**src/rtl/fetch_pkg.sv**
```systemverilog
// Shared constants and helpers for the instruction-fetch front end.
package fetch_pkg;

    localparam logic [31:0] NOP_INSTR = 32'hD503201F;

    localparam logic [5:0] OP_B   = 6'b000101;
    localparam logic [5:0] OP_CBZ = 6'b101101;
    localparam logic [5:0] OP_BLT = 6'b010101;

    localparam int unsigned PC_INC   = 4;
    localparam int unsigned PC_W_MAX = 64;

    // Extended to the widest supported PC; callers truncate to their PC_W.
    function automatic logic [PC_W_MAX-1:0] sext19(input logic [18:0] x);
        return {{(PC_W_MAX - 19){x[18]}}, x};
    endfunction

    function automatic logic [PC_W_MAX-1:0] sext26(input logic [25:0] x);
        return {{(PC_W_MAX - 26){x[25]}}, x};
    endfunction

endpackage

```
**src/rtl/br_target_calc.sv**
```systemverilog
// Branch target: PC of the EX instruction plus the sign-extended word offset.
module br_target_calc
    import fetch_pkg::*;
#(
    parameter int unsigned PC_W = 64
) (
    input  logic [PC_W-1:0] pc_ex_i,
    input  logic            uncond_br_i,
    input  logic [18:0]     cond_addr19_i,
    input  logic [25:0]     br_addr26_i,
    output logic [PC_W-1:0] target_o
);

    logic [PC_W_MAX-1:0] off_full;
    logic [PC_W-1:0]     off_bytes;

    assign off_full  = uncond_br_i ? sext26(br_addr26_i) : sext19(cond_addr19_i);
    assign off_bytes = off_full[PC_W-1:0] << 2;
    assign target_o  = pc_ex_i + off_bytes;

endmodule

```
**src/rtl/instr_fetch.sv**
```systemverilog
// IF stage: owns the PC, drives imem, holds the IF/ID register and handles redirects.
module instr_fetch
    import fetch_pkg::*;
#(
    parameter int unsigned     PC_W       = 64,
    parameter logic [PC_W-1:0] RESET_PC   = '0,
    parameter bit              DELAY_SLOT = 1'b1
) (
    input  logic            clk_i,
    input  logic            rst_i,
    input  logic            stall_i,
    input  logic            br_taken_i,
    input  logic            uncond_br_i,
    input  logic [18:0]     cond_addr19_i,
    input  logic [25:0]     br_addr26_i,
    output logic [PC_W-1:0] imem_addr_o,
    input  logic [31:0]     imem_rdata_i,
    output logic [31:0]     instr_id_o,
    output logic [PC_W-1:0] pc_id_o,
    output logic            valid_id_o
);

    logic [PC_W-1:0] pc_q, pc_d;
    logic [PC_W-1:0] pc_id_q, pc_id_d;
    logic [PC_W-1:0] pc_ex_q, pc_ex_d;
    logic [31:0]     instr_q, instr_d;
    logic            valid_q, valid_d;
    logic [PC_W-1:0] target;
    logic            squash_id;

    br_target_calc #(
        .PC_W (PC_W)
    ) u_br_target_calc (
        .pc_ex_i       (pc_ex_q),
        .uncond_br_i   (uncond_br_i),
        .cond_addr19_i (cond_addr19_i),
        .br_addr26_i   (br_addr26_i),
        .target_o      (target)
    );

    always_comb begin
        pc_d    = pc_q;
        instr_d = instr_q;
        pc_id_d = pc_id_q;
        valid_d = valid_q;
        pc_ex_d = pc_ex_q;
        if (br_taken_i) begin
            // Redirect wins over stall; the word fetched this cycle is dropped.
            pc_d    = target;
            instr_d = NOP_INSTR;
            pc_id_d = pc_q;
            valid_d = 1'b0;
            pc_ex_d = pc_id_q;
        end else if (!stall_i) begin
            pc_d    = pc_q + PC_W'(PC_INC);
            instr_d = imem_rdata_i;
            pc_id_d = pc_q;
            valid_d = 1'b1;
            pc_ex_d = pc_id_q;
        end
    end

    always_ff @(posedge clk_i or posedge rst_i) begin
        if (rst_i) begin
            pc_q    <= RESET_PC;
            instr_q <= NOP_INSTR;
            pc_id_q <= '0;
            valid_q <= 1'b0;
            pc_ex_q <= '0;
        end else begin
            pc_q    <= pc_d;
            instr_q <= instr_d;
            pc_id_q <= pc_id_d;
            valid_q <= valid_d;
            pc_ex_q <= pc_ex_d;
        end
    end

    // Without a delay slot the ID instruction is turned into a NOP as it moves to EX.
    assign squash_id   = br_taken_i && !DELAY_SLOT;
    assign imem_addr_o = pc_q;
    assign instr_id_o  = squash_id ? NOP_INSTR : instr_q;
    assign valid_id_o  = squash_id ? 1'b0 : valid_q;
    assign pc_id_o     = pc_id_q;

endmodule

```
**config.mk**
```make
export PLATFORM = ihp-sg13g2
export DESIGN_NAME = instr_fetch
export DESIGN_NICKNAME = d
export VERILOG_FILES = /design/src/rtl/fetch_pkg.sv /design/src/rtl/br_target_calc.sv /design/src/rtl/instr_fetch.sv
export SDC_FILE = /design/constraint.sdc
export NUM_CORES = 1
export LEC_CHECK = 0
export BUFFER_PORTS_ARGS = -buffer_cell sg13g2_buf_2
export CORE_MARGIN = 22
export CORE_UTILIZATION = 59
export CTS_BUF_LIST = sg13g2_buf_4
export DETAILED_ROUTE_END_ITERATION = 10
export GPL_TIMING_DRIVEN = 0
export PLACE_DENSITY_LB_ADDON = 0.05
export SLEW_MARGIN = 20
export SYNTH_ARGS = -nofsm -noshare
export SYNTH_HDL_FRONTEND = slang
export SYNTH_SLANG_ARGS = --single-unit
```
**constraint.sdc**
```tcl
create_clock -name clk_i -period 5.4 [get_ports clk_i]
set_input_delay 0.54 -clock clk_i [delete_from_list [all_inputs] [get_ports clk_i]]
set_output_delay 0.54 -clock clk_i [all_outputs]
set_load 0.01 [all_outputs]
```
### Yosys cells after proc, flatten, opt, wreduce, memory -nomap -nowiden

Cells that the tools add are included.

| operators by class | value |
|---|---|
| add/sub/neg operators | 2 |
| equal/unequal tests | 1 |
| multiplexer cells | 11 |

Operator list:

| operator | number |
|---|---|
| $mux 64 | 6 |
| $add 64x3->64 const B | 1 |
| $add 64x64->64 | 1 |
| $mux 32 | 2 |
| $mux 62 | 1 |
| $mux 1 | 2 |
| $ne 2x1->1 const B | 1 |

| word-level totals | value |
|---|---|
| flip-flop bits (word level) | 225 |
| input port bits | 82 |
| output and inout bits | 161 |
| word-level logic and storage cells | 19 |

### Longest topological paths before layout

Gate-level depths: netlist of run 1.

| logic depth | value |
|---|---|
| depth after elaboration | 3 |
| mapped depth | 18 |
| mapped depth without buffers | 11 |

### Modules after synthesis

From an unflattened synthesis of run 1, not the netlist that was laid out.

| second synthesis, totals | value |
|---|---|
| cell total of the unflattened synthesis | 1614 |
| area, all modules | 25868.7 um2 |

Modules (own cells, without submodules):

| module | times used | cells an instance | area each (um2) | seq. area each (um2) |
|---|---|---|---|---|
| instr_fetch | 1 | 909 | 18481.0 | 11022.5 |
| br_target_calc | 1 | 705 | 7387.7 | 0.0 |

### Worst setup path before layout of run 1

No wires, ideal clock.

| timing | value |
|---|---|
| kind | input to register |
| start | input port stall_i |
| end | register pc_q[56], in the netlist imem_addr_o[56] |
| library setup time | 138 ps |
| arrival | 2517 ps |
| data required time | 5262 ps |
| path slack | 2745 ps |
| stages | 17 |
| buffers on the path | 6 |
| cell sequence | buf_8 nand3b_1 buf_4 nor4_2 nand4_1 buf_4 or4_1 buf_4 or4_1 buf_4 nor4_2 nor2b_2 and2_1 buf_8 nand3_1 xor2_1 a221oi_1 |

| on the way | value |
|---|---|
| word-level cells in the longest chain between the ends | 1 |

Ends and longest elaborated chain:

| element | line | text |
|---|---|---|
| from (decl) | instr_fetch.sv:11 | `input logic stall_i,` |
| $ne 2x1->1 (no source line) | n/a |  |
| to (signal assigned) | instr_fetch.sv:71 | `pc_q <= pc_d;` |
| to (decl) | instr_fetch.sv:23 | `logic [PC_W-1:0] pc_q, pc_d;` |

Every way passes these cells.
A chain may end at the register's enable or synchronous reset.

### Final worst setup path of run 1

| timing | value |
|---|---|
| start | input port uncond_br_i |
| end | register pc_q[31], in the netlist imem_addr_o[31] |

| on the way | value |
|---|---|
| word-level cells in the longest chain between the ends | 3 |

Ends and longest elaborated chain:

| element | line | text |
|---|---|---|
| from (decl) | instr_fetch.sv:13 | `input logic uncond_br_i,` |
| $mux 62 | br_target_calc.sv:17 | `assign off_full = uncond_br_i ? sext26(br_addr26_i) : sext19(cond_addr19_i);` |
| $add 64x64->64 | br_target_calc.sv:19 | `assign target_o = pc_ex_i + off_bytes;` |
| $mux 64 | instr_fetch.sv:47 | `if (br_taken_i) begin` |

Every way passes these cells.

==> results.sh, run 1 <==
export IMPL_rows=55
export IMPL_antenna_left=0
export IMPL_fin_skew_ns=0.01652
export IMPL_power_mw=6.347
export IMPL_dr_wl_metal3_mm=32.54
export IMPL_cts_buffer_depth=3
export IMPL_ios=243
export IMPL_cpLargestDelayFamily="buffers and inverters"
export IMPL_antenna_cells=0
export IMPL_clock_sinks=225
export IMPL_slew_headroom_pct=84.22
export IMPL_power_density_nw_per_um2=213.8
export IMPL_peakVddDrop_mv=5.101
export IMPL_final_cells=2083
export IMPL_ys_seq_elements=225
export IMPL_avgRoutedWirePerCell_um=31.99
export IMPL_route_detailed_drc=0
export IMPL_syn_inst=1671
export IMPL_drv_fanout=0
export IMPL_final_max_slew_viol_count=0
export IMPL_die_h_um=253.7
export IMPL_grt_pass1_wl_mm=98.94
export IMPL_required_ns=5.65
export IMPL_routed_top_layer="Metal5"
export IMPL_rsz0062_at_grt="no"
export IMPL_cp_arrival_ns=3.62
export IMPL_tightest_slew_ns=0.3956
export IMPL_avgSynthCellArea_um2=15.52
export IMPL_dp_hpwl_mm=54.34
export IMPL_dieWidth_um=253.7
export IMPL_worstSkewPairLatency_ns=0.39
export IMPL_status="finished clean"
export IMPL_cts_buffers=48
export IMPL_yosysSeqAreaShare_pct=42.49
export IMPL_drt_iter0_markers=807
export IMPL_cp_common_cell="buf_1"
export IMPL_grt_pass1_vias=13463
export IMPL_cp_end_kind="flop"
export IMPL_area_delta_synth_final_pct=14.45
export IMPL_synthDistinctLibCells=35
export IMPL_startpoint_type="input pin"
export IMPL_cellLeakagePower_nw=1024
export IMPL_start_util_pct=59.62
export IMPL_max_freq_mhz=296.6
export IMPL_coreArea_um2=43510
export IMPL_max_cap_violations=0
export IMPL_finalSetupViolations=0
export IMPL_fin_nets=2148
export IMPL_root_buffer="buf_4"
export IMPL_critical_path_buf_inv_count=15
export IMPL_setup_worst_path_class="in -> reg"
export IMPL_grt_max_degree=9
export IMPL_drtPass1Iterations=5
export IMPL_postLayoutCoreUtil_pct=68.24
export IMPL_ys_warn_count=1
export IMPL_hold_path_class="reg -> reg"
export IMPL_via_per_inst=6.455
export IMPL_critPathSlowestCell="buf_1"
export IMPL_syn_cell_area_um2=25940
export IMPL_wl_metal2_mm=30.82
export IMPL_path_cells="buf_8, buf_8, buf_1, nor2b_1, buf_2, buf_2, buf_1, a21oi_1, buf_2, buf_2, buf_1, buf_2, buf_1, buf_1, buf_1, buf_1, buf_1, nand3_1, o21ai_1, xnor2_1, a21oi_1"
export IMPL_synthesis_nets=1753
export IMPL_cts_hold_buf=0
export IMPL_crit_fanout=8
export IMPL_dieArea_um2=64350
export IMPL_place_port_buffers=235
export IMPL_htreeDepth=3
export IMPL_tapCellCount=0
export IMPL_slowest_delay_ns=0.25
export IMPL_placed_cells=2016
export IMPL_post_cts_resize_count=0
export IMPL_routed_wirelength_mm=66.64
export IMPL_layout_drive_gt1_share_pct=16.32
export IMPL_fin_crit_sh_pct=62.43
export IMPL_wl_metal4_mm=3.120
export IMPL_reg2reg_setup_slack_ns=2.53
export IMPL_post_cts_setup_buffers=0
export IMPL_final_setup_tns_ns=0
export IMPL_antenna_found_initial=0
export IMPL_vias=13445
export IMPL_final_hold_viol_count=0
export IMPL_gp_congestion=0.5996
export IMPL_track_usage_pct=13.36
export IMPL_period_needed_ns=3.371
export IMPL_cts_tree="built"
export IMPL_grt_overflow=0
export IMPL_clk_pin_slew_ns=0.05
[layer usage]
metal	vias to the layer above	track usage, %
Metal2	6358	30.37
Metal1	6608	-
Metal5	-	0
Metal4	20	0.4526
Metal3	459	23.33
[final timing paths]
check,start,endpoint,cells after the start
max in group asynchronous,rst_i,pc_id_o[32],7
hold / removal,pc_id_o[27],pc_ex_q[27],2
setup reg to reg,imem_addr_o[2],imem_addr_o[56],16
min in group asynchronous,rst_i,pc_ex_q[52],4
hold reg to reg,pc_id_o[27],pc_ex_q[27],2
setup / recovery,uncond_br_i,imem_addr_o[31],21
[power by group]
group / internal (mW) / switching [mW]
clock network: 0.346 / 0.422
logic: 1.01 / 1.32
registers: 3.01 / 0.237
total: 4.37 / 1.98
[registers in the layout (all words and copies together) (netlist names)]
register	cells
imem_addr_o	64
pc_ex_q	64
pc_id_o	64
instr_q	32
valid_q	1
[cell usage in the layout (no fill, tap or decap), types with 78 or more instances in the layout]
cell	netlist	layout
o21ai_1	90	90
mux2_1	144	144
dfrbpq_1	225	225
xnor2_1	92	92
nand2_1	138	138
nor2_1	128	128
inv_1	65	78
buf_2	23	258
buf_1	184	294
a21oi_1	121	121
[worst register-to-register path, delay by kind of cell (launching register included)]
kind	cells	stage delay [ns]
buffers and inverters	5	0.50
AO/OA/AOI/OAI	1	0.22
flip-flops	1	0.22
AND/OR/NAND/NOR	9	1.64
XOR/XNOR	1	0.14
[stage by stage]
step / instance area (um2) / worst slack [ns] / hold slack, ns
after floorplan: 25940 / 0.8444 / 0.2830
after global placement: 28070 / -0.7504 / 0.2799
after detailed placement: 28870 / 1.727 / 0.2837
after CTS: 29690 / 2.120 / 0.2982
after global routing: 29690 / 1.879 / 0.2890
final: 29690 / 2.029 / 0.2949
[Yosys cell counts]
library cell    n  area share (%)
dfrbpq_1      225              42
buf_1         184             5.1
mux2_1        144              10
nand2_1       138             3.9
nor2_1        128             3.6
a21oi_1       121             4.2
xnor2_1        92             5.1
o21ai_1        90             3.1
inv_1          65             1.4
xor2_1         48             2.7
nor3_1         46             1.6
nand3_1        45             1.6
nand2b_1       42             1.5
nand4_1        41             1.7
and2_1         36             1.3
or2_1          28            0.98
a22oi_1        27             1.1
buf_2          23            0.80
and3_1         20            0.98
nor4_1         20            0.84
a21o_1         18            0.88
a221oi_1       16            0.90
and4_1         16            0.90
nor2b_1        10            0.35
or4_1           9            0.50
buf_4           7            0.39
nand3b_1        6            0.29
buf_8           5            0.45
nor3_2          5            0.31
or3_1           5            0.24
nor4_2          4            0.34
a21oi_2         3            0.17
nor2_2          2           0.084
nand2_2         1           0.042
nor2b_2         1           0.049
[final cells by class]
cell class	count	area, um2
plain buffers	219	1764
clock buffers	49	711.2
clock inverters	18	107.1
fillers	2192	13820
inverters	65	353.8
multi-input cells	1162	12800
flip-flops and latches	225	11020
repair buffers	345	2930
[cell families after synthesis]
logic type / synth area share, %
flip-flops: 42.49
buffers and inverters: 8.163
AO/OA/AOI/OAI: 10.45
multiplexers: 10.07
AND/OR/NAND/NOR: 20.98
XOR/XNOR: 7.834
Note: power is estimated with default switching activity, not from simulation.
==> inputs of run 2 (changes only) <==
==> constraint.sdc (replaced) <==
create_clock -name clk_i -period 3.2 [get_ports clk_i]
set_input_delay 0.32 -clock clk_i [delete_from_list [all_inputs] [get_ports clk_i]]
set_output_delay 0.32 -clock clk_i [all_outputs]
set_load 0.01 [all_outputs]
==> run 2 against run 1 <==
Cell count hardly changed. Global-route usage shrank 0.12 points. Non-clock buffer count decreased by 2. Total power grew 68%. Sequential cell count stayed put. Wire length is 0.89% lower. Utilization about the same. Combinational power increased by 68%. Clock power rose by 67%. First-iteration DRC count down 3.7%. Clock skew rose by 0.0085 ns. Critical path type unchanged. Critical endpoint unchanged. Highest routed layer unchanged.
==> results.sh, run 2 (same netlist as run 1, synthesis figures left out) <==
export IMPL_power_density_nw_per_um2=359.8
export IMPL_drtPass1Iterations=5
export IMPL_routed_wirelength_mm=66.05
export IMPL_cp_common_cell="buf_1"
export IMPL_cts_buffer_depth=3
export IMPL_worstSkewPairLatency_ns=0.40
export IMPL_fin_nets=2146
export IMPL_cellLeakagePower_nw=1013
export IMPL_max_cap_violations=0
export IMPL_clock_sinks=225
export IMPL_route_detailed_drc=0
export IMPL_track_usage_pct=13.24
export IMPL_hold_path_class="in -> reg"
export IMPL_antenna_cells=0
export IMPL_cts_tree="built"
export IMPL_slew_headroom_pct=83.80
export IMPL_root_buffer="buf_4"
export IMPL_reg2reg_setup_slack_ns=0.31
export IMPL_grt_max_degree=9
export IMPL_required_ns=3.44
export IMPL_dieWidth_um=253.7
export IMPL_max_freq_mhz=326.8
export IMPL_hold_end="instr_q[8]"
export IMPL_peakVddDrop_mv=7.339
export IMPL_fin_skew_ns=0.02502
export IMPL_placed_cells=2014
export IMPL_wl_metal4_mm=3.581
export IMPL_finalSetupViolations=0
export IMPL_cp_end_kind="flop"
export IMPL_status="finished clean"
export IMPL_layout_drive_gt1_share_pct=16.43
export IMPL_hp_start="imem_rdata_i[8]"
export IMPL_tightest_slew_ns=0.4062
export IMPL_path_cells="buf_8, buf_8, buf_2, nor2b_1, buf_2, buf_2, buf_1, a21oi_1, buf_2, buf_2, buf_1, buf_2, buf_1, buf_1, buf_1, buf_1, buf_1, nand3_1, o21ai_1, xnor2_1, a21oi_1"
export IMPL_start_util_pct=59.62
export IMPL_rows=55
export IMPL_antenna_found_initial=0
export IMPL_dp_hpwl_mm=53.64
export IMPL_wl_metal2_mm=30.23
export IMPL_dieArea_um2=64350
export IMPL_gp_congestion=0.5898
export IMPL_final_common_cell="buf_1"
export IMPL_post_cts_setup_buffers=0
export IMPL_coreArea_um2=43510
export IMPL_drt_iter0_markers=777
export IMPL_vias=13204
export IMPL_worstRegToRegCells=16
export IMPL_r2r_end="imem_addr_o[56]"
export IMPL_final_max_slew_viol_count=0
export IMPL_grt_pass1_vias=13393
export IMPL_place_port_buffers=235
export IMPL_rsz0062_at_grt="no"
export IMPL_reg2reg_from="imem_addr_o[2]"
export IMPL_setup_worst_path_class="in -> reg"
export IMPL_postLayoutCoreUtil_pct=68.21
export IMPL_final_cell_mix="buf_1 (291), buf_2 (259), dfrbpq_1 (225)"
export IMPL_tapCellCount=0
export IMPL_antenna_left=0
export IMPL_grt_overflow=0
export IMPL_via_per_inst=6.345
export IMPL_die_h_um=253.7
export IMPL_cp_arrival_ns=3.31
export IMPL_ios=243
export IMPL_worst_hold_path_num_cells=3
export IMPL_clk_pin_slew_ns=0.04
export IMPL_dr_wl_metal3_mm=32.15
export IMPL_cts_hold_buf=0
export IMPL_fin_crit_sh_pct=95.64
export IMPL_cts_buffers=48
export IMPL_htreeDepth=3
export IMPL_avgRoutedWirePerCell_um=31.74
export IMPL_final_hold_viol_count=0
export IMPL_slowest_delay_ns=0.25
export IMPL_final_cells=2081
export IMPL_drv_fanout=0
export IMPL_startpoint_type="input pin"
export IMPL_crit_fanout=8
export IMPL_grt_pass1_wl_mm=98.00
export IMPL_routed_top_layer="Metal5"
export IMPL_area_delta_synth_final_pct=14.41
export IMPL_period_needed_ns=3.060
export IMPL_critPathSlowestCell="buf_1"
==> run 2: worst max path at each step <==
stage                      from              end  slack, ns  depth (start not counted)
floorplan                 rst_i   imem_addr_o[0]       0.74                          1
global placement          rst_i       instr_q[6]      -0.22                          2
detailed placement  uncond_br_i  imem_addr_o[31]      -0.22                         21
CTS                 uncond_br_i  imem_addr_o[31]       0.16                         21
global route        uncond_br_i  imem_addr_o[31]       0.09                         21
finish              uncond_br_i  imem_addr_o[31]       0.14                         21
==> run 2: stage by stage <==
stage | total power, mW | instance area [um2] | hold WS [ns] | worst slack (ns) | TNS (ns)
detailed placement | 9.384 | 28860 | 0.2871 | -0.2187 | -0.9032
finish | 10.68 | 29680 | 0.1166 | 0.1396 | 0
global placement | 9.257 | 28070 | 0.2826 | -0.2197 | -20.10
CTS | 10.66 | 29680 | 0.09208 | 0.1637 | 0
floorplan | 8.004 | 25940 | 0.2830 | 0.7421 | 0
global route | 11.22 | 29680 | 0.06303 | 0.08567 | 0
==> run 2: critical path, delay by kind of cell <==
kind | cells | cell delay, ns
buffers and inverters | 15 | 2.32
and+or+nand+nor | 2 | 0.18
xor gates and xnor gates | 1 | 0.12
AOI/OAI and AO/OA | 3 | 0.34
==> run 2: area by class of cell <==
class                           count  area, um2
Timing Repair Buffer              343       2918
Fill cell                        2227      13830
Clock inverter                     18      107.1
Sequential cell                   225      11020
Buffer                            219       1764
Inverter                           65      355.6
Multi-Input combinational cell   1162      12800
Clock buffer                       49      711.2
==> run 2: where the power goes <==
group	switching, mW	total [mW]	internal, mW
logic	2.21	3.91	1.70
clock network	0.697	1.28	0.583
registers	0.404	5.49	5.08
==> run 2: what timing repair did <==
action,in CTS,in global routing
resized for setup,0,1
endpoints found under the hold margin,0,0
setup endpoints to repair,0,1
==> run 2: per-layer routing <==
metal,track usage [%],up-vias
Metal1,-,6613
Metal2,29.83,6138
Metal3,22.96,445
Metal4,0.9256,8
Metal5,0,-
==> inputs of run 3 (changes only) <==
--- a/config.mk
+++ b/config.mk
@@ -5,9 +5,10 @@
 export SDC_FILE = /design/constraint.sdc
 export NUM_CORES = 1
 export LEC_CHECK = 0
+export ABC_AREA = 1
 export BUFFER_PORTS_ARGS = -buffer_cell sg13g2_buf_2
 export CORE_MARGIN = 22
-export CORE_UTILIZATION = 59
+export CORE_UTILIZATION = 58
 export CTS_BUF_LIST = sg13g2_buf_4
 export DETAILED_ROUTE_END_ITERATION = 10
 export GPL_TIMING_DRIVEN = 0
==> constraint.sdc (replaced) <==
create_clock -name clk_i -period 3.2 [get_ports clk_i]
set_input_delay 0.16 -clock clk_i [delete_from_list [all_inputs] [get_ports clk_i]]
set_output_delay 0.16 -clock clk_i [all_outputs]
set_load 0.01 [all_outputs]
==> run 3 against run 2 <==
The run now ends with setup timing unresolved. Register-to-register slack worse by 1.3 ns. Clock power up 12%. Sequential power down 4.4%. Cell area up 1.6%. Non-clock buffer count up 75. Global-route usage up 1.2 points. Critical path depth up 31. Synthesized cell count up 4.1%. Die area down 5.2%. Synthesized area down 7.9%. Clock skew up 0.0021 ns. Utilization up 6.1 points. Largest cell class unchanged.
==> results.sh, run 3 <==
export IMPL_wl_metal4_mm=5.470
export IMPL_final_hold_viol_count=0
export IMPL_synth_main_ff_cell="dfrbpq_1"
export IMPL_yosysTopAreaCellShare_pct=46.12
export IMPL_hold_path_class="in -> reg"
export IMPL_worstSkewPairLatency_ns=0.41
export IMPL_cts_buffer_depth=3
export IMPL_cts_buffers=50
export IMPL_grt_pass1_wl_mm=101.4
export IMPL_final_area_um2=30140
export IMPL_required_ns=3.47
export IMPL_placed_cell_area_um2=26860
export IMPL_die_h_um=247.0
export IMPL_startpoint_type="flop"
export IMPL_tapCellCount=0
export IMPL_cts_tree="built"
export IMPL_fill_cells=1881
export IMPL_status="finished with violations"
export IMPL_slowest_delay_ns=0.20
export IMPL_fin_nets=2439
export IMPL_grt_max_degree=9
export IMPL_rows=53
export IMPL_syn_cell_area_um2=23900
export IMPL_synthDistinctLibCells=33
export IMPL_antenna_left=0
export IMPL_layout_drive_gt1_share_pct=18.00
export IMPL_track_usage_pct=14.44
export IMPL_antenna_found_initial=0
export IMPL_crit_fanout=2
export IMPL_drtPass1Iterations=5
export IMPL_cp_startpoint="imem_addr_o[2]"
export IMPL_clock_sinks=225
export IMPL_rsz0062_at_grt="yes"
export IMPL_reg2reg_from="imem_addr_o[2]"
export IMPL_final_max_slew_viol_count=0
export IMPL_start_util_pct=58.90
export IMPL_clk_pin_slew_ns=0.05
export IMPL_cp_end_kind="flop"
export IMPL_grt_overflow=0
export IMPL_crit_path_end="imem_addr_o[7]"
export IMPL_multiInputGateArea_um2=11140
export IMPL_setup_ws_ns=-0.9575
export IMPL_root_buffer="buf_4"
export IMPL_gp_congestion=0.5849
export IMPL_synth_area_leaders="dfrbpq_1 (46%), nand2_1 (8.9%), a21oi_1 (8.5%)"
export IMPL_fin_hold_ws_ns=0.1129
export IMPL_ios=243
export IMPL_dieArea_um2=61010
export IMPL_cp_common_cell="buf_1"
export IMPL_reg2reg_setup_slack_ns=-0.96
export IMPL_synthesis_nets=1821
export IMPL_cp_arrival_ns=4.43
export IMPL_yosys_top_cells_count="nand2_1 (294), inv_1 (256), dfrbpq_1 (225), a21oi_1 (224), o21ai_1 (176)"
export IMPL_worstRegToRegCells=52
export IMPL_slew_headroom_pct=83.92
export IMPL_power_density_nw_per_um2=320.1
export IMPL_wl_metal2_mm=33.24
export IMPL_regArea_um2=11030
export IMPL_cellLeakagePower_nw=832.9
export IMPL_vias=14668
export IMPL_area_delta_synth_final_pct=26.10
export IMPL_grt_pass1_vias=13706
export IMPL_critPathSlowestCell="dfrbpq_2"
export IMPL_dieWidth_um=247.0
export IMPL_place_port_buffers=241
export IMPL_drv_fanout=0
export IMPL_max_freq_mhz=240.5
export IMPL_routed_wirelength_mm=70.00
export IMPL_final_common_cell="buf_1"
export IMPL_drt_iter0_markers=1173
export IMPL_final_cells=2389
export IMPL_finalSetupViolations=33
export IMPL_syn_inst=1739
export IMPL_dr_wl_metal3_mm=31.18
export IMPL_power_mw=9.649
export IMPL_avgRoutedWirePerCell_um=29.30
export IMPL_synth_largest_area_cell="dfrbpq_1"
export IMPL_via_per_inst=6.140
export IMPL_htreeDepth=3
export IMPL_synth_most_common_cell="nand2_1"
export IMPL_postLayoutCoreUtil_pct=74.28
export IMPL_dp_hpwl_mm=52.02
export IMPL_fin_skew_ns=0.02707
export IMPL_setup_worst_path_class="reg -> reg"
export IMPL_dp_worst_setup_slack_ns=-1.099
export IMPL_ys_warn_count=1
export IMPL_violations="setup timing"
export IMPL_final_cell_mix="buf_1 (333), nand2_1 (280), inv_1 (275)"
export IMPL_peakVddDrop_mv=5.975
export IMPL_avgSynthCellArea_um2=13.75
export IMPL_max_cap_violations=0
export IMPL_final_setup_tns_ns=-17.61
export IMPL_yosysSeqAreaShare_pct=46.12
export IMPL_tightest_slew_ns=0.4031
export IMPL_r2r_end="imem_addr_o[7]"
export IMPL_route_detailed_drc=0
export IMPL_placed_cells=2086
export IMPL_period_needed_ns=4.158
export IMPL_fin_crit_sh_pct=129.9
export IMPL_antenna_cells=0
export IMPL_ys_seq_elements=225
export IMPL_coreArea_um2=40580
==> run 3: cell count changes after synthesis, sizes merged, moves of 30 or more <==
cell | before | now
o21ai | 90 | 176
buf | 219 | 71
nand4 | 41 | 11
inv | 65 | 261
nor2 | 130 | 172
mux2 | 144 | 41
xor2 | 48 | 6
nand2 | 139 | 309
a21oi | 124 | 225
xnor2 | 92 | 58
==> run 3: report_power, final <==
part	switching (mW)	internal [mW]
combinational	1.80	1.16
sequential	0.428	4.82
clock	0.754	0.686
==> run 3: area by class of cell <==
| type | count | area share (%) |
|---|---|---|
| sequential | 225 | 36.59 |
| multi-input combinational | 1182 | 36.96 |
| inverter | 261 | 4.767 |
| clock inverter | 27 | 0.5598 |
| clock buffer | 57 | 2.745 |
| buffer | 70 | 1.764 |
| timing repair buffer | 567 | 16.62 |
==> run 3: worst min-delay path by stage <==
stage,end,slack (ns),cells past startpoint,startpoint
floorplan,instr_q[0],0.24,1,imem_rdata_i[0]
global placement,imem_addr_o[0],0.27,2,pc_ex_q[0]
detailed placement,instr_q[14],0.28,2,instr_q[14]
CTS,valid_q,0.09,3,stall_i
global route,imem_addr_o[2],0.10,5,cond_addr19_i[0]
finish,valid_q,0.11,3,stall_i
==> run 3: kinds of logic after synthesis <==
logic type                count (synthesis)  share of synthesized area, %
AOI/OAI and AO/OA                       448                         17.48
xor gates and xnor gates                 64                         3.887
buffers and inverters                   332                         8.259
DFF                                     225                         46.12
muxes                                    41                         3.112
and+or+nand+nor                         629                         21.14
==> run 3: critical path: cells and delay by family (launching register included) <==
family | cells | cell delay (ns)
flops | 1 | 0.20
compound gates | 2 | 0.15
simple gates | 4 | 0.38
buf+inv | 46 | 3.30
==> run 3: routing by layer <==
metal	track usage (%)	share of wire, %	vias up
Metal1	-	-	7103
Metal2	35.75	47	6785
Metal3	22.87	45	768
Metal4	0.5548	7.8	12
Metal5	0	0.15	-
==> run 3: what timing repair did <==
action,in CTS,in global routing
pin swaps,35,52
setup buffers,124,114
endpoints found under the hold margin,32,0
hold buffers,32,0
gates resized for setup,22,61
setup endpoints to repair,28,32
